`config.mk`:
```
export PLATFORM = asap7
export DESIGN_NAME = pipe_hazard_ctrl
export DESIGN_NICKNAME = d
export VERILOG_FILES = /design/src/rtl/pipe_hazard_ctrl.sv
export SDC_FILE = /design/constraint.sdc
export NUM_CORES = 1
export LEC_CHECK = 0
export ABC_AREA = 0
export CORE_ASPECT_RATIO = 1.5
export CORE_MARGIN = 0.75
export CORE_UTILIZATION = 45
export CORNER = TC
export DETAILED_ROUTE_END_ITERATION = 10
export DONT_BUFFER_PORTS = 1
export SYNTH_ARGS = -nofsm -noshare
export SYNTH_HDL_FRONTEND = slang
export SYNTH_SLANG_ARGS = --single-unit
```
`constraint.sdc`:
```
# times in ps, capacitances in fF
create_clock -name clk -period 385 [get_ports clk]
set_input_delay 38.5 -clock clk [delete_from_list [all_inputs] [get_ports clk]]
set_output_delay 38.5 -clock clk [all_outputs]
set_load 0.5 [all_outputs]
```
`src/rtl/pipe_hazard_ctrl.sv`:
```
// Pipeline hazard controller: memory-wait freeze, branch flush and load-use
// stall arbitration, with wait watchdog and stall/flush performance counters.
module pipe_hazard_ctrl #(
  parameter int unsigned WAIT_LIMIT = 255
) (
  input  logic        clk,
  input  logic        rst,
  input  logic [4:0]  id_rs1_addr,
  input  logic [4:0]  id_rs2_addr,
  input  logic        id_rs1_used,
  input  logic        id_rs2_used,
  input  logic        exe_DM_read,
  input  logic        exe_wen,
  input  logic [4:0]  exe_waddr,
  input  logic        exe_branch_taken,
  input  logic        mem_req,
  input  logic        mem_ready,
  input  logic        clr_cnt,
  output logic        pc_stall,
  output logic        ifid_stall,
  output logic        idexe_stall,
  output logic        exmem_stall,
  output logic        ifid_flush,
  output logic        idexe_flush,
  output logic        memwb_flush,
  output logic        mem_timeout,
  output logic [15:0] stall_cnt,
  output logic [15:0] flush_cnt
);

  localparam int unsigned CNT_W  = 16;
  localparam int unsigned WAIT_W = 8;

  typedef enum logic {
    RUN      = 1'b0,
    MEM_WAIT = 1'b1
  } state_e;

  state_e             state_q;
  logic [WAIT_W-1:0]  wait_q;
  logic [WAIT_W-1:0]  wait_inc;
  logic               mem_timeout_q;
  logic [CNT_W-1:0]   stall_cnt_q;
  logic [CNT_W-1:0]   flush_cnt_q;

  logic freeze_c;
  logic branch_c;
  logic hazard_c;
  logic load_stall_c;
  logic rs1_match_c;
  logic rs2_match_c;

  // Hazard conditions, resolved in priority order freeze > branch > load-use
  assign rs1_match_c  = id_rs1_used && (id_rs1_addr == exe_waddr);
  assign rs2_match_c  = id_rs2_used && (id_rs2_addr == exe_waddr);
  assign hazard_c     = exe_DM_read && exe_wen && (exe_waddr != 5'd0) &&
                        (rs1_match_c || rs2_match_c);
  assign freeze_c     = !rst && mem_req && !mem_ready;
  assign branch_c     = !rst && !freeze_c && exe_branch_taken;
  assign load_stall_c = !rst && !freeze_c && !exe_branch_taken && hazard_c;

  // Saturating next value of the memory-wait counter
  assign wait_inc = (wait_q == {WAIT_W{1'b1}}) ? wait_q : wait_q + WAIT_W'(1);

  // Mealy stall/flush decode; everything forced low while rst is high
  always_comb begin
    pc_stall    = 1'b0;
    ifid_stall  = 1'b0;
    idexe_stall = 1'b0;
    exmem_stall = 1'b0;
    ifid_flush  = 1'b0;
    idexe_flush = 1'b0;
    memwb_flush = 1'b0;
    if (freeze_c) begin
      pc_stall    = 1'b1;
      ifid_stall  = 1'b1;
      idexe_stall = 1'b1;
      exmem_stall = 1'b1;
      memwb_flush = 1'b1;
    end else if (branch_c) begin
      ifid_flush  = 1'b1;
      idexe_flush = 1'b1;
    end else if (load_stall_c) begin
      pc_stall    = 1'b1;
      ifid_stall  = 1'b1;
      idexe_flush = 1'b1;
    end
  end

  // RUN/MEM_WAIT state, wait counter and sticky timeout flag
  always_ff @(posedge clk or posedge rst) begin
    if (rst) begin
      state_q       <= RUN;
      wait_q        <= '0;
      mem_timeout_q <= 1'b0;
    end else begin
      case (state_q)
        RUN: begin
          if (freeze_c) begin
            state_q <= MEM_WAIT;
            wait_q  <= '0;
          end
        end
        MEM_WAIT: begin
          if (mem_ready) begin
            state_q <= RUN;
          end else if (freeze_c) begin
            wait_q <= wait_inc;
            if (32'(wait_inc) >= WAIT_LIMIT) begin
              mem_timeout_q <= 1'b1;
            end
          end
        end
        default: state_q <= RUN;
      endcase
    end
  end

  // Stall-cycle counter: saturating, clear has priority over increment
  always_ff @(posedge clk or posedge rst) begin
    if (rst) begin
      stall_cnt_q <= '0;
    end else if (clr_cnt) begin
      stall_cnt_q <= '0;
    end else if (pc_stall && (stall_cnt_q != {CNT_W{1'b1}})) begin
      stall_cnt_q <= stall_cnt_q + CNT_W'(1);
    end
  end

  // Branch-flush event counter: saturating, clear has priority over increment
  always_ff @(posedge clk or posedge rst) begin
    if (rst) begin
      flush_cnt_q <= '0;
    end else if (clr_cnt) begin
      flush_cnt_q <= '0;
    end else if (branch_c && (flush_cnt_q != {CNT_W{1'b1}})) begin
      flush_cnt_q <= flush_cnt_q + CNT_W'(1);
    end
  end

  assign mem_timeout = mem_timeout_q;
  assign stall_cnt   = stall_cnt_q;
  assign flush_cnt   = flush_cnt_q;

endmodule

```
# == Word level (Yosys, flattened, before mapping) ==
# Cells that the tools add are included.
# word_totals
ff_bits,42
inputBits,25
elab_cells,61
# classes
add_sub_neg,3
magnitude_cmp,1
eq_ne,8
n_mux,19
bitwise,2
reduce_logical,23
# op_table
cell,count
16-bit 2-to-1 mux,4
"16-bit by 1-bit adder with 16-bit output, second input constant",2
8-bit 2-to-1 mux,4
"16-bit != test, second input constant",2
8-bit case mux with 2 select lines,1
1-bit logical AND,13
5-bit equality test,2
1-bit 2-to-1 mux,9
"8-bit by 1-bit adder with 8-bit output, second input constant",1
"8-bit equality test, second input constant",1
"8-bit >= comparator, second input constant",1
5-bit nonzero test,1
1-bit logical NOT,4
"2-bit != test, second input constant",2
4-bit AND reduction,1
2-bit nonzero test,2
3-bit AND reduction,1
"2-bit by 1-bit != test with 1-bit output, second input constant",1
1-bit NOT,2
1-bit case mux with 2 select lines,1
1-bit logical OR,1

# == Logic depth before layout (Yosys ltp) ==
# Gate-level depths: netlist of run 1.
# logic_depth
word_depth,13
mapped_depth,10
mapped_depth_nobuf,8

# == Worst setup path after synthesis of run 1 ==
# No wires, ideal clock.
# synth_timing
path_kind,input-to-reg
start,input rst
end,register stall_cnt_q[14] (netlist: stall_cnt[14])
setup_time_ps,19.9
t_arrival_ps,381.6
t_required_ps,365.1
setup_slack_ps,-16.5
path_stages,8
path_buffers,2
path_cell_list,INVx1 > OA21x2 > AND5x1 > OA211x2 > BUFx6f > BUFx12f > AO21x1 > AND3x2
# synth_between
elab_chain_cells,12
word_cells_on_any_way,13
cone_classes,3 x mux; 10 x reduce/logical
# synth_lines
item,line,source
start: declaration,7,"input logic rst,"
1-bit logical NOT (no line) *,n/a,
1-bit logical AND (2 in series),58,assign freeze_c = !rst && mem_req && !mem_ready;
1-bit logical NOT,"59, 60",
1-bit logical AND,"59, 60",
1-bit logical AND (2 in series),60,assign load_stall_c = !rst && !freeze_c && !exe_branch_taken && hazard_c;
1-bit 2-to-1 mux,83,end else if (load_stall_c) begin
1-bit 2-to-1 mux,80,end else if (branch_c) begin
1-bit 2-to-1 mux *,74,if (freeze_c) begin
1-bit logical AND *,125,end else if (pc_stall && (stall_cnt_q != {CNT_W{1'b1}})) begin
2-bit nonzero test (no line) *,n/a,
end signal: assignment,126,stall_cnt_q <= stall_cnt_q + CNT_W'(1);
end: declaration,43,logic [CNT_W-1:0] stall_cnt_q;
# Mark *: on every way between the ends. The rest lies on a longest branch, timed or not.
# A chain may end at the register's enable or synchronous reset.

# == Worst setup path after layout of run 1 ==
# layout_timing
start,register stall_cnt_q[2] (netlist: stall_cnt[2])
end,register stall_cnt_q[14] (netlist: stall_cnt[14])
# layout_between
elab_chain_cells,3
word_cells_on_any_way,6
cone_classes,1 x add/sub; 1 x eq/ne; 2 x mux; 2 x reduce/logical
# layout_lines
item,line
16-bit by 1-bit adder with 16-bit output / 16-bit != test (equally long branches),"126, 125"
16-bit 2-to-1 mux / 1-bit logical AND (equally long branches),125
16-bit 2-to-1 mux / 2-bit nonzero test (equally long branches),n/a
# Parallel ways exist; a longest one is shown, timed or not. The select of a mux whose other input is x is not followed.

==> qor.csv, run 1 <==
stage,metric,value,unit
run_status,status,"finished, final reports clean",
power,leakage,28.4,nW
die,chipHeight,12.6,um
clocking,ctsRootBufferMaster,BUFx4,
synth,synth_cell_types,31,
worst_setup_path,worstSetupEndpointType,register,
detailed_routing,postRouteAntennaNets,0,
worst_setup_path,critPathBufInv,1,
finish,antenna_cells,0,
worst_setup_path,worst_ep_arrival_time,418,ps
timing,setup_tns,0,ps
flow_run,max_cap_violations,0,
synth,avgSynthCellArea,0.137,sq um
worst_setup_path,critical-path-top-delay-family,simple AND/OR/NAND/NOR gates,
finish,drive_above_1_share,21.6,%
timing,report.final.slew_viol_count,0,
detailed_routing,routed-via-count,2546,
detailed_routing,drc_errors,0,
finish,fin_nets,344,
worst_setup_path,timing.rr.start,stall_cnt[2]$_DFFE_PP0P_,
worst_setup_path,cp_cell_sequence,OR4x2 -> OR5x1 -> OR5x1 -> OA211x2 -> BUFx3 -> NAND3x2 -> AND3x2,
clocking,cts_buffers,5,
synth,synth.yosys.warnings,1,
die,start_util,46.3,%
finish,multi_input_area,17.8,sq um
hold_path,min_path_type,in -> reg,
timing,relSlewSlack,40.6,%
place,place.gp.congestion,0.543,
power,p_per_area,4540,nW/um^2
clocking,cts_setup_buffers,0,
timing,final_hold_viol_count,0,
die,rows,40,
detailed_routing,dr.pass1.iters,2,
timing,fin_skew,4.21,ps
worst_setup_path,critPathCapture,stall_cnt[14]$_DFFE_PP0P_,
worst_setup_path,cp_max_fo,12,
worst_setup_path,required,426,ps
clocking,clock_path_buffers,2,
detailed_routing,drtIter0Drc,60,
worst_setup_path,startpoint,stall_cnt[2]$_DFFE_PP0P_,
global_route,grt_use_total,7.93,%
timing,fin_crit,377,ps
detailed_routing,vias_per_cell,6.37,
timing,finalSetupViolations,0,
finish,regArea,15.9,sq um
worst_setup_path,critPathMaxStageDelay,67,ps
worst_setup_path,cp_common_cell,OR5x1,
synth,seq_area_frac_synth,43.0,%
worst_setup_path,crit_type,reg -> reg,
clocking,htreeDepth,2,
clocking,clk_pin_slew,22,ps
clocking,clock_latency,57,ps
clocking,cts_tree,done,
finish,syn2layout_area_growth,13.4,%
synth,syn_area,37.0,sq um
timing,fmax,2650,MHz
global_route,grt_pass1_vias,2448,
timing,timing_worst_slew_pin_value,190,ps
worst_setup_path,rr_endpoint,stall_cnt[14]$_DFFE_PP0P_,
place,portBuffers,0,
worst_setup_path,reg2reg_depth,7,
die,fp.dieW,8.91,um
clocking,cts_sinks,42,
synth,synthCells,270,
timing,finalCritPeriodShare,97.9,%
die,core-area,79.9,sq um
detailed_routing,drt_wl_total,706,um
worst_setup_path,cp_slowest_cell,DFFASRHQNx1,
die,dieArea,112,sq um
power,vdd_ir_drop_max,2.10,mV
worst_setup_path,r2r_setup_slack,8,ps
synth,synth.ff_latch_count,42,
worst_setup_path,startpoint_type,register,
place,dpl.hpwl,537,um
detailed_routing,wl_per_cell,1.77,um
timing,rsz0062_at_grt,no,
hold_path,holdCritStartpoint,clr_cnt,
global_route,grt_pass1_wl,1140,um
timing,holdWs,5.11,ps
finish,fill_cells,469,
die,ios,65,
worst_setup_path,cp.depth,7,
global_route,gr-total-overflow,0,
global_route,grt_max_degree,43,
layout make-up:
type / instances / share of cell area, %
clock buffers: 8 / 2.29
inverters: 46 / 4.86
multi-input cells: 169 / 42.4
flip-flops and latches: 42 / 37.9
well taps: 80 / 5.56
tie cells: 42 / 4.38
repair buffers: 13 / 2.57
how the worst min path moves through the flow:
stage | end | cells past startpoint
finish | stall_cnt[15]$_DFFE_PP0P_ | 2
global route | stall_cnt[15]$_DFFE_PP0P_ | 2
CTS | state_q$_DFF_PP0_ | 3
detailed placement | stall_cnt[15]$_DFFE_PP0P_ | 1
global placement | stall_cnt[15]$_DFFE_PP0P_ | 1
floorplan | state_q$_DFF_PP0_ | 2
layout by cell type, fill, tap and decap left out, types with 7 or more instances in the layout:
master / Yosys / routed
XNOR2x2: 15 / 15
AND3x1: 20 / 20
AO21x1: 19 / 19
NAND2x1: 16 / 16
NOR2x1: 13 / 13
TIEHIx1: 1 / 42
OR5x1: 8 / 8
AND2x2: 7 / 7
OA21x2: 9 / 9
OAI21x1: 11 / 11
DFFASRHQNx1: 42 / 42
BUFx3: 0 / 9
INVx1: 45 / 44
OR3x1: 15 / 15
synth_stat cells, drive strengths merged:
cell type  number  area [sq um]
OR3            15          1.31
OR2             4         0.350
OAI22           1         0.146
AOI21           3         0.350
DFFASRHQN      42          15.9
OA21            9         0.919
NAND2          16          1.40
OR5             8         0.933
AND5            4         0.467
AO21           19          1.66
AO32            1         0.117
AO221           1         0.146
OAI21          11          1.28
NAND3           3         0.744
NOR2           13          1.14
TIEHI           1        0.0437
AND4            2         0.204
AND2            7         0.612
OR4             7         0.729
AND3           25          2.26
OA211           3         0.350
BUF            12          1.21
INV            46          2.03
AOI22           2         0.292
XNOR2          15          2.41
routing by layer:
layer	wire length, um	GRT usage (%)	share of wire [%]
M6	0	0	0
M4	52	2.87	7.4
M3	378	17.2	54
M7	0	0	0
M5	39	3.08	5.5
M2	235	15.5	33
kinds of logic after synthesis:
group / count (synthesis) / share of synthesized area [%]
AOI/OAI and AO/OA: 50 / 14.2
xor gates and xnor gates: 15 / 6.50
buffers and inverters: 58 / 8.74
DFF: 42 / 43.0
other: 1 / 0.118
and+or+nand+nor: 104 / 27.4
sequential cells by signal, summed over array words and instances, names as in the netlist:
register	cells
wait_q	8
state_q	1
mem_timeout	1
flush_cnt	16
stall_cnt	16
through the flow:
stage | total power [mW] | instance area, sq um | cells | setup slack [ps] | util [%]
6_report | 0.191 | 42.0 | 400 | 8.00 | 52.6
2_1_floorplan | 0.104 | 38.8 | 311 | 20.0 | -
3_5_place_dp | 0.105 | 40.7 | 388 | 9.33 | 51.0
5_1_grt | 0.198 | 42.0 | 400 | 1.42 | 52.6
4_1_cts | 0.192 | 41.8 | 398 | 10.1 | 52.4
3_3_place_gp | 0.105 | 40.7 | 388 | 14.8 | 51.0
where the power goes:
part	switching (mW)	internal, mW	leakage (nW)
Clock	0.0409	0.0455	1.21
Sequential	0.00309	0.0753	6.02
Combinational	0.0152	0.0104	21.1
timing repair:
item                      in CTS  in global routing
hold endpoints to repair       8                  2
hold buffers                   2                  2
gates resized for setup        0                  0
Note: power is estimated with default switching activity, not from simulation.
==> inputs of run 2 (changes only) <==
--- a/config.mk
+++ b/config.mk
@@ -12,6 +12,7 @@
 export CORNER = TC
 export DETAILED_ROUTE_END_ITERATION = 10
 export DONT_BUFFER_PORTS = 1
+export PLACE_DENSITY = 0.63
 export SYNTH_ARGS = -nofsm -noshare
 export SYNTH_HDL_FRONTEND = slang
 export SYNTH_SLANG_ARGS = --single-unit
==> qor.csv, run 2 (synthesis gave the netlist of run 1 again) <==
stage,metric,value,unit
run_status,status,"complete, but fails checks",
run_status,violations,negative hold slack,
die,fp.dieW,8.91,um
finish,antenna_cells,0,
finish,finalInstanceArea,41.9,sq um
detailed_routing,routed-via-count,2597,
timing,fin_crit,375,ps
place,dpl.hpwl,554,um
die,start_util,46.3,%
global_route,grt_pass1_vias,2583,
finish,instances_no_fill,400,
power,leakage,28.7,nW
worst_setup_path,critPathBufInv,1,
power,p_sw,0.0576,mW
detailed_routing,wl_per_cell,1.81,um
timing,rsz0062_at_grt,no,
worst_setup_path,cp_common_cell,OR5x1,
timing,fin_skew,3.26,ps
timing,setup_tns,0,ps
clocking,htreeDepth,2,
place,place.gp.congestion,0.541,
timing,fmax,2670,MHz
place,dp_slack,-1.37,ps
clocking,clock_latency,56,ps
power,p_per_area,4110,nW/um^2
worst_setup_path,required,425,ps
place,dpl_cell_area,40.8,sq um
timing,timing_worst_slew_pin_value,190,ps
clocking,cts_buffers,5,
worst_setup_path,critPathMaxStageDelay,64,ps
timing,final_hold_viol_count,1,
global_route,grt_use_total,8.21,%
die,chipHeight,12.6,um
clocking,clk_pin_slew,23,ps
global_route,grt_max_degree,43,
detailed_routing,drt_wl_total,724,um
power,p_int,0.115,mW
global_route,grt_pass1_wl,1170,um
worst_setup_path,cp_slowest_cell,OA211x2,
detailed_routing,wl_m3,407,um
clocking,cts_tree,done,
worst_setup_path,crit_type,reg -> reg,
worst_setup_path,worst_ep_arrival_time,415,ps
power,seqPwrFrac,45.6,%
detailed_routing,dr.pass1.iters,4,
worst_setup_path,critical-path-top-delay-family,simple AND/OR/NAND/NOR gates,
global_route,gr-total-overflow,0,
worst_setup_path,worstSetupEndpointType,register,
worst_setup_path,cp_max_fo,12,
die,rows,40,
power,clkPwrFrac,39.5,%
power,combPwrFrac,14.9,%
power,finalPower,0.172,mW
flow_run,max_cap_violations,0,
power,vdd_ir_drop_max,1.40,mV
finish,final_cell_mix,"44 x INVx1, 42 x DFFASRHQNx1, 42 x TIEHIx1",
detailed_routing,drtIter0Drc,45,
clocking,cts_sinks,42,
clocking,ctsRootBufferMaster,BUFx4,
timing,holdWs,-0.945,ps
finish,drive_above_1_share,21.6,%
detailed_routing,wl_m4,51,um
worst_setup_path,startpoint_type,register,
finish,fin_nets,345,
timing,finalSetupViolations,0,
detailed_routing,vias_per_cell,6.49,
place,dpl.cell_count,388,
worst_setup_path,cp_cell_sequence,OR4x2 -> OR5x1 -> OR5x1 -> OA211x2 -> BUFx6f -> NAND2x1 -> AND3x1,
power,p_sw_share,33.5,%
die,ios,65,
place,portBuffers,0,
detailed_routing,drc_errors,0,
die,core-area,79.9,sq um
finish,final_util,52.5,%
finish,final_common_cell,INVx1,
clocking,clock_path_buffers,2,
timing,layout_setup_ws,10.3,ps
detailed_routing,postRouteAntennaNets,0,
timing,relSlewSlack,40.5,%
die,dieArea,112,sq um
timing,report.final.slew_viol_count,0,
detailed_routing,m2_length,219,um
hold_path,min_path_type,in -> async,
finish,syn2layout_area_growth,13.2,%
timing,finalCritPeriodShare,97.3,%
## run 2: cell type report
cell class                      instances  area (sq um)
Clock buffer                            7         0.656
Fill cell                             493          38.0
Inverter                               46          2.04
Multi-Input combinational cell        169          17.8
Sequential cell                        42          15.9
Tap cell                               80          2.33
Tie cell                               42          1.84
Timing Repair Buffer                   14          1.31
## run 2: worst paths after layout
check / slack [ps] / end / start / cells after the start
worst max register to register: 10 / stall_cnt[3]$_DFFE_PP0P_ / stall_cnt[3]$_DFFE_PP0P_ / 7
max in group asynchronous: 347 / stall_cnt[14]$_DFFE_PP0P_ / rst / 2
worst min-delay path: -0.9 / state_q$_DFF_PP0_ / rst / 2
worst max-delay path: 10 / stall_cnt[3]$_DFFE_PP0P_ / stall_cnt[3]$_DFFE_PP0P_ / 7
worst min register to register: 55 / mem_timeout$_DFFE_PP0P_ / mem_timeout$_DFFE_PP0P_ / 1
min in group clk: 3 / state_q$_DFF_PP0_ / mem_ready / 3
## run 2: power by group through the flow
stage	Clock, mW	Combinational [mW]	Sequential [mW]
4_1_cts	0.0690	0.0257	0.0784
5_1_grt	0.0737	0.0274	0.0786
3_3_place_gp	0	0.0243	0.0808
6_report	0.0681	0.0257	0.0784
2_1_floorplan	0	0.0235	0.0804
3_5_place_dp	0	0.0244	0.0807
## run 2: what timing repair did
| item | CTS | global route |
|---|---|---|
| endpoints found under the hold margin | 8 | 0 |
| setup buffers | 3 | 0 |
| gates resized for setup | 0 | 0 |
| hold buffers | 2 | 0 |
| setup endpoints to repair | 1 | 0 |
## run 2: worst reg2reg max path, stage delays in order (launching register included)
cell         delay [ps]
DFFASRHQNx1          64
OR4x2                53
OR5x1                50
OR5x1                54
OA211x2              64
BUFx6f               35
NAND2x1              14
AND3x1               25
## run 2: per-layer routing
metal | GRT usage (%) | part of all wire [%]
M6 | 0 | 0
M7 | 0 | 0
M5 | 3.45 | 6.4
M4 | 2.69 | 7.0
M3 | 18.5 | 56
M2 | 15.3 | 30
==> inputs of run 3 (changes only) <==
--- a/config.mk
+++ b/config.mk
@@ -6,7 +6,6 @@
 export NUM_CORES = 1
 export LEC_CHECK = 0
 export ABC_AREA = 0
-export CORE_ASPECT_RATIO = 1.5
 export CORE_MARGIN = 0.75
 export CORE_UTILIZATION = 45
 export CORNER = TC
==> qor.csv, run 3 (synthesis gave the netlist of run 1 again) <==
stage,metric,value,unit
global_route,grt_use_total,7.89,%
worst_setup_path,reg2reg_depth,7,
finish,final_util,51.9,%
hold_path,min_path_type,in -> async,
worst_setup_path,crit_type,reg -> reg,
detailed_routing,wl_per_cell,1.78,um
timing,report.final.slew_viol_count,0,
clocking,htreeDepth,2,
clocking,clock_latency,56,ps
power,p_per_area,4210,nW/um^2
timing,timing_worst_slew_pin_value,191,ps
detailed_routing,routed-via-count,2579,
detailed_routing,dr.pass1.iters,4,
die,fp.dieW,10.6,um
worst_setup_path,startpoint_type,register,
global_route,grt_max_degree,43,
finish,finalInstanceArea,41.7,sq um
worst_setup_path,cp_max_fo,10,
die,dieArea,112,sq um
die,core-area,80.4,sq um
finish,final_cell_mix,"44 x INVx1, 42 x DFFASRHQNx1, 42 x TIEHIx1",
clocking,ctsRootBufferMaster,BUFx2,
worst_setup_path,cp_cell_sequence,OR4x2 -> OR5x1 -> OR5x1 -> OA211x2 -> BUFx6f -> NAND3x2 -> AND3x2,
place,dpl.hpwl,522,um
detailed_routing,drt_wl_total,691,um
detailed_routing,vias_per_cell,6.63,
finish,final_common_cell,INVx1,
global_route,grt_pass1_wl,1130,um
worst_setup_path,cp_common_cell,OR5x1,
global_route,grt_pass1_vias,2429,
timing,holdWs,-0.823,ps
detailed_routing,postRouteAntennaNets,0,
run_status,status,"complete, but fails checks",
run_status,violations,negative hold slack,
timing,finalCritPeriodShare,97.1,%
worst_setup_path,cp.depth,7,
worst_setup_path,cp_slowest_cell,DFFASRHQNx1,
timing,finalSetupViolations,0,
clocking,clock_path_buffers,2,
timing,final_hold_viol_count,1,
die,chipHeight,10.6,um
worst_setup_path,critical-path-top-delay-family,simple AND/OR/NAND/NOR gates,
worst_setup_path,worst_ep_arrival_time,414,ps
detailed_routing,drtIter0Drc,40,
clocking,cts_tree,done,
clocking,clk_pin_slew,41,ps
die,rows,33,
timing,setup_tns,0,ps
timing,fin_skew,6.12,ps
place,dpl_cell_area,40.4,sq um
power,vdd_ir_drop_max,1.31,mV
global_route,gr-total-overflow,0,
die,ios,65,
place,place.gp.congestion,0.532,
clocking,cts_buffers,5,
timing,rsz0062_at_grt,no,
finish,syn2layout_area_growth,12.7,%
worst_setup_path,worstSetupEndpointType,register,
worst_setup_path,required,425,ps
clocking,cts_sinks,42,
power,leakage,28.8,nW
timing,relSlewSlack,40.3,%
finish,instances_no_fill,389,
flow_run,max_cap_violations,0,
worst_setup_path,critPathBufInv,1,
finish,fin_nets,347,
finish,antenna_cells,0,
die,start_util,46.1,%
finish,drive_above_1_share,22.3,%
place,portBuffers,0,
detailed_routing,drc_errors,0,
worst_setup_path,critPathMaxStageDelay,71,ps
power,finalPower,0.175,mW
timing,fmax,2680,MHz
place,dpl.cell_count,374,
worst_setup_path,r2r_setup_slack,11,ps
timing,fin_crit,374,ps
[run 3: routing by layer]
layer / GRT usage [%] / share of wire, % / wire length (um)
M2: 17.2 / 36 / 247
M3: 15.7 / 49 / 337
M4: 3.36 / 9.7 / 67
M5: 2.32 / 5.5 / 38
M6: 0 / 0 / 0
M7: 0 / 0 / 0
[run 3: layout make-up]
class                   count  area (sq um)
flip-flops and latches     42          15.9
clock inverters             1         0.102
inverters                  46          2.04
multi-input cells         169          17.8
repair buffers             16          1.43
well taps                  66          1.92
fillers                   443          38.6
clock buffers               7         0.642
tie cells                  42          1.84
[run 3: power breakdown]
group,internal [mW],switching (mW),leakage (nW)
registers,0.0749,0.00305,6.02
clock network,0.0283,0.0432,0.844
logic,0.0107,0.0152,22.0
[run 3: stage by stage]
step	hold WS (ps)	setup slack (ps)
detailed placement	35.2	12.8
CTS	1.07	7.91
floorplan	49.7	20.0
finish	-0.823	11.2
global route	0.433	2.11
global placement	35.1	16.5
[run 3: path summary, 6_finish.rpt]
path,start,to
setup reg to reg,stall_cnt[2]$_DFFE_PP0P_,stall_cnt[14]$_DFFE_PP0P_
hold / removal,rst,flush_cnt[14]$_DFFE_PP0P_
hold reg to reg,mem_timeout$_DFFE_PP0P_,mem_timeout$_DFFE_PP0P_
min in group clk,exe_branch_taken,flush_cnt[11]$_DFFE_PP0P_
max in group asynchronous,rst,stall_cnt[2]$_DFFE_PP0P_
setup / recovery,stall_cnt[2]$_DFFE_PP0P_,stall_cnt[14]$_DFFE_PP0P_
[run 3: timing repair]
action                                  4_1_cts  5_1_grt
hold buffers                                  4        1
gates resized for setup                       0        0
setup buffers                                 0        1
endpoints found under the setup margin        0        1
hold endpoints to repair                      8        1
[run 3: worst register-to-register path: stages (launching register included)]
cell	delay (ps)
DFFASRHQNx1	71
OR4x2	50
OR5x1	50
OR5x1	53
OA211x2	55
BUFx6f	30
NAND3x2	21
AND3x2	30
